[src/rtl/parking_gate_ctrl_pkg.sv]
// Shared encodings for the parking gate controller: FSM states and gate direction.
package parking_gate_ctrl_pkg;

    typedef enum logic [1:0] {
        ST_IDLE  = 2'd0,
        ST_OPEN  = 2'd1,
        ST_CLOSE = 2'd2
    } state_t;

    localparam logic DIR_IN  = 1'b1;
    localparam logic DIR_OUT = 1'b0;

endpackage

[src/rtl/parking_gate_ctrl_gate_timer.sv]
// Gate-open down-counter: load a start value, count down to zero, flag terminal count.
module gate_timer #(
    parameter int TMR_W = 26
) (
    input  logic             clk,
    input  logic             rst_n,
    input  logic             i_load,
    input  logic [TMR_W-1:0] i_load_val,
    input  logic             i_dec,
    output logic             o_done
);

    logic [TMR_W-1:0] r_timer;

    always_ff @(posedge clk or negedge rst_n) begin
        if (!rst_n) begin
            r_timer <= '0;
        end else if (i_load) begin
            r_timer <= i_load_val;
        end else if (i_dec && (r_timer != '0)) begin
            r_timer <= r_timer - 1'b1;
        end
    end

    assign o_done = (r_timer == '0);

endmodule

[src/rtl/parking_gate_ctrl.sv]
// Single-gate parking controller: round-robin entry/exit arbitration, timed gate
// opening and occupancy tracking.
//   state    | meaning
//   ST_IDLE  | gate closed, arbitrating pending requests
//   ST_OPEN  | gate held open for one car, timer counting down
//   ST_CLOSE | one closed cycle before the next grant
module parking_gate_ctrl
    import parking_gate_ctrl_pkg::*;
#(
    parameter int CAPACITY    = 9,
    parameter int CNT_W       = 4,
    parameter int GATE_CYCLES = 50000000,
    parameter int TMR_W       = 26
) (
    input  logic             clk,
    input  logic             rst_n,
    input  logic             entry_pulse,
    input  logic             exit_pulse,
    output logic [CNT_W-1:0] count,
    output logic             full,
    output logic             empty,
    output logic             gate_open,
    output logic             gate_dir,
    output logic             reject,
    output logic             busy
);

    localparam logic [CNT_W-1:0] CAP_VAL  = CNT_W'(CAPACITY);
    localparam logic [TMR_W-1:0] LOAD_VAL = TMR_W'(GATE_CYCLES - 1);

    state_t           r_state;
    state_t           w_next;
    logic             r_pend_in;
    logic             r_pend_out;
    logic             r_last_grant;
    logic             r_reject;
    logic [CNT_W-1:0] r_count;

    logic w_idle;
    logic w_full;
    logic w_empty;
    logic w_grant_in;
    logic w_grant_out;
    logic w_admit;
    logic w_refuse;
    logic w_tmr_done;

    assign w_idle  = (r_state == ST_IDLE);
    assign w_full  = (r_count == CAP_VAL);
    assign w_empty = (r_count == '0);

    // With both pending, the direction not served last wins.
    assign w_grant_in  = w_idle & r_pend_in & (~r_pend_out | (r_last_grant == DIR_OUT));
    assign w_grant_out = w_idle & r_pend_out & ~w_grant_in;
    assign w_admit     = (w_grant_in & ~w_full) | (w_grant_out & ~w_empty);
    assign w_refuse    = (w_grant_in & w_full) | (w_grant_out & w_empty);

    gate_timer #(
        .TMR_W (TMR_W)
    ) u_gate_timer (
        .clk        (clk),
        .rst_n      (rst_n),
        .i_load     (w_admit),
        .i_load_val (LOAD_VAL),
        .i_dec      (r_state == ST_OPEN),
        .o_done     (w_tmr_done)
    );

    always_ff @(posedge clk or negedge rst_n) begin
        if (!rst_n) begin
            r_state <= ST_IDLE;
        end else begin
            r_state <= w_next;
        end
    end

    always_comb begin
        w_next = r_state;
        case (r_state)
            ST_IDLE:  if (w_admit) w_next = ST_OPEN;
            ST_OPEN:  if (w_tmr_done) w_next = ST_CLOSE;
            ST_CLOSE: w_next = ST_IDLE;
            default:  w_next = ST_IDLE;
        endcase
    end

    // A pulse in the grant cycle re-sets its flag, so it is not lost.
    always_ff @(posedge clk or negedge rst_n) begin
        if (!rst_n) begin
            r_pend_in    <= 1'b0;
            r_pend_out   <= 1'b0;
            r_last_grant <= DIR_OUT;
            r_reject     <= 1'b0;
            r_count      <= '0;
        end else begin
            r_pend_in  <= (r_pend_in & ~w_grant_in) | entry_pulse;
            r_pend_out <= (r_pend_out & ~w_grant_out) | exit_pulse;
            r_reject   <= w_refuse;
            if (w_grant_in && !w_full) begin
                r_count <= r_count + 1'b1;
            end else if (w_grant_out && !w_empty) begin
                r_count <= r_count - 1'b1;
            end
            if (w_admit) begin
                r_last_grant <= w_grant_in ? DIR_IN : DIR_OUT;
            end
        end
    end

    always_comb begin
        gate_open = (r_state == ST_OPEN);
        busy      = (r_state != ST_IDLE) | r_pend_in | r_pend_out;
    end

    assign count    = r_count;
    assign full     = w_full;
    assign empty    = w_empty;
    assign gate_dir = r_last_grant;
    assign reject   = r_reject;

endmodule

[config.mk]
export PLATFORM = asap7
export DESIGN_NAME = parking_gate_ctrl
export DESIGN_NICKNAME = d
export VERILOG_FILES = /design/src/rtl/parking_gate_ctrl_pkg.sv /design/src/rtl/parking_gate_ctrl_gate_timer.sv /design/src/rtl/parking_gate_ctrl.sv
export SDC_FILE = /design/constraint.sdc
export NUM_CORES = 1
export LEC_CHECK = 0
export BUFFER_PORTS_ARGS = -buffer_cell BUFx4_ASAP7_75t_R
export CAP_MARGIN = 20
export CELL_PAD_IN_SITES_DETAIL_PLACEMENT = 1
export CELL_PAD_IN_SITES_GLOBAL_PLACEMENT = 1
export CORE_MARGIN = 1.2
export CORE_UTILIZATION = 45
export CORNER = TC
export CTS_BUF_LIST = BUFx8_ASAP7_75t_R
export CTS_CLUSTER_DIAMETER = 20
export DETAILED_ROUTE_END_ITERATION = 12
export GPL_TIMING_DRIVEN = 0
export PLACE_DENSITY = 0.81
export RECOVER_POWER = 100
export SLEW_MARGIN = 20
export SYNTH_ARGS = -nofsm -noshare
export SYNTH_HDL_FRONTEND = slang
export SYNTH_HIERARCHICAL = 1
export SYNTH_MINIMUM_KEEP_SIZE = 0
export SYNTH_SLANG_ARGS = --single-unit
[constraint.sdc]
# times in ps, capacitances in fF
create_clock -name clk -period 410 [get_ports clk]
set_clock_uncertainty 15 [all_clocks]
set_input_delay 82 -clock clk [delete_from_list [all_inputs] [get_ports clk]]
set_output_delay 82 -clock clk [all_outputs]
set_load 5 [all_outputs]
==> reports/qor.yml <==
synthesis:
  synth_cell_types: 46
  ys_async_sr_fraction_pct: 100
  ys_seq_area_share_pct: 36.0
  syn_inst: 267
  synth_seq_cells: 36
  postSynthAreaPerCell_um2: 0.142
  synth_top_flop_cell: "DFFASRHQNx1"
  netlist_area_um2: 37.9
  ys_warn_count: 33
floorplan:
  fp.dieW_um: 11.6
  die_area_um2: 134
  rows: 33
  io_pins: 14
  fp.dieH_um: 11.6
  start_util_pct: 46.6
  core_area_um2: 81.3
grt:
  grt_max_degree: 37
  grt.m3_usage_pct: 17.3
  grt-busiest-layer: "M3"
  grt_usage_pct: 7.73
  grt_pass1_wl_mm: 1.35
  use_m4_pct: 1.63
  first_global_vias: 2735
  grt-ovfl-total: 0
  grtUsagem2_pct: 16.6
finish:
  fin_area_um2: 44.7
  fin_cells: 415
  fillCellCount: 603
  seq_area_um2: 13.6
  syn_to_final_growth_pct: 18.1
  drive_above_1_share_pct: 32.7
  antennaDiodeCount: 0
  fin_util_pct: 55.0
  multiInputGateArea_um2: 20.6
  nets: 352
critical_path:
  reg2reg_slack_ps: 19
  cp.arrival_ps: 407
  crit_fanout: 10
  crit_top_cell: "BUFx2"
  cp_cell_sequence: "BUFx2 -> AND4x2 -> INVx3 -> AO32x1 -> BUFx6f -> INVx1 -> AND2x2 -> OA31x2 -> BUFx2 -> AO221x2"
  crit_type: "flip-flop to flip-flop"
  rr_worst_depth: 10
  crit_path_end_kind: "flip-flop"
  max_stage_delay_ps: 55
  crit_path_top_delay_cell: "DFFASRHQNx1"
  cp-start-kind: "flip-flop"
  r2r_start: "count[0]"
  required_ps: 426
  rr_endpoint: "u_gate_timer/r_timer[12]"
placement:
  numPortBuffers: 13
  hpwl_um: 597
  place_congestion: 0.510
  place_area_um2: 43.7
  dp.cells: 405
clocking:
  cts-root-buf: "BUFx8"
  cts_setup_buffers: 0
  clock_latency_ps: 49
  numCtsBuffers: 5
  cts_tree: "built"
  hold_buffers: 0
  clk_path_buf_depth: 2
  postCtsResizedCells: 0
  htreeDepth: 2
  clk_pin_slew_ps: 17
  cts.sinks: 36
sta:
  fmax_mhz: 2560
  drv_slew: 0
  worstMarginPinSlew_ps: 168
  hold_viol_final: 0
  whs_ps: 43.3
  period_share_pct: 95.4
  period_minus_slack_ps: 391
  relSlewSlack_pct: 47.6
  tns_ps: 0
  setup_viol: 0
  rsz0062_at_grt: "false"
drt:
  vias_per_cell: 7.02
  wire_per_inst_um: 2.01
  antenna_left: 0
  wirelength_m2_um: 309
  drtIter0Drc: 84
  wl_um: 833
  route.detailed.drc: 0
  vias: 2915
  wl_m3_um: 457
  dr.pass1.iters: 4
  dr_wl_m4_um: 51
pwr:
  vdd_drop_max_mv: 3.09
  leakagePower_nw: 32.9
  power.density_nw_per_um2: 14900
min_path:
  hold_end: "r_pend_out"
  whs_path_depth: 2
  min_from: "exit_pulse"
  holdCritPathClass: "input pin to flip-flop"
status:
  run_status: "completed"
flow_run:
  maxCapViolations: 0
==> synth_stat cells, types with 2 or more instances <==
cell type	instances	area, um^2
OA211x2	10	1.17
AND3x1	13	1.14
AND2x2	18	1.57
OAI21x1	3	0.350
OR2x2	6	0.525
DFFASRHQNx1	36	13.6
AND5x1	4	0.467
AO32x1	11	1.28
AOI21x1	11	1.28
AO31x2	5	1.17
AND4x1	7	0.714
NOR2x1	3	0.262
TIEHIx1	2	0.0875
AOI211x1	7	1.22
INVx1	32	1.40
BUFx3	3	0.262
XNOR2x2	2	0.321
AND4x2	10	1.17
BUFx2	4	0.292
BUFx6f	7	1.02
OA31x2	3	0.656
AO221x1	2	0.292
INVx2	3	0.175
AO221x2	2	0.321
AO21x1	16	1.40
OR5x1	5	0.583
OA221x2	2	0.467
OR3x1	4	0.350
NAND2x1	12	1.05
NAND3x1	4	0.642
OA21x2	5	0.510
==> power by group <==
part,switching (mW),internal (mW),total [mW]
clock,0.0437,0.0455,0.0892
combinational,0.181,0.170,0.350
sequential,0.0565,0.168,0.225
total,0.281,0.383,0.664
==> flip-flops by register name, summed over array words and instances, names as in the netlist <==
signal	cells
count	4
r_state	2
r_pend_in	1
gate_dir	1
reject	1
r_pend_out	1
u_gate_timer/r_timer	26
==> metrics by stage <==
stage               total power [mW]  worst slack, ps
global route                   0.689             8.47
CTS                            0.671             4.41
detailed placement             0.582             1.36
global placement               0.575             3.67
finish                         0.664             18.7
floorplan                      0.522             29.1
==> critical path, delay by kind of cell, from the launching register on <==
| kind | cells | cell delay, ps |
|---|---|---|
| AO/OA/AOI/OAI | 3 | 108 |
| buffers and inverters | 5 | 123 |
| flip-flops | 1 | 55 |
| AND/OR/NAND/NOR | 2 | 70 |
==> routing by layer <==
metal | vias to the layer above | part of all wire [%]
M1 | 1072 | -
M2 | 1686 | 37
M3 | 138 | 55
M4 | 19 | 6.1
M5 | 0 | 1.8
M6 | 0 | 0
M7 | - | 0
==> cell families after synthesis <==
logic type / after synthesis / synth area share, %
DFF: 36 / 36.0
buffers and inverters: 53 / 9.35
other: 3 / 0.346
AOI/OAI and AO/OA: 80 / 27.8
and+or+nand+nor: 91 / 24.7
xor gates and xnor gates: 4 / 1.73
==> how the worst max path moves through the flow <==
stage | start | to | slack (ps) | cells past startpoint
global route | count[0] | u_gate_timer/r_timer[7] | 8 | 11
detailed placement | r_pend_in | u_gate_timer/r_timer[7] | 1 | 10
finish | count[0] | u_gate_timer/r_timer[12] | 19 | 10
global placement | r_pend_in | u_gate_timer/r_timer[7] | 4 | 10
CTS | r_pend_in | u_gate_timer/r_timer[7] | 4 | 10
floorplan | count[2] | u_gate_timer/r_timer[7] | 29 | 10
==> placed cells by master (no fill, tap or decap), types with 11 or more instances in the layout <==
cell type,synthesis,routed
AOI21x1,11,11
AO32x1,11,11
AND3x1,13,13
INVx1,32,32
DFFASRHQNx1,36,36
BUFx4,0,12
AO21x1,16,16
NAND2x1,12,12
TIEHIx1,2,54
AND2x2,18,18
BUFx2,4,11
==> final cells by class <==
class	count	share of cell area, %
timing repair buffer	15	3.26
clock inverter	3	0.619
tie	62	6.06
inverter	37	3.88
tap	66	4.30
multi-input combinational	175	46.0
buffer	16	3.42
clock buffer	5	1.96
sequential	36	30.5
Note: power is estimated with default switching activity, not from simulation.
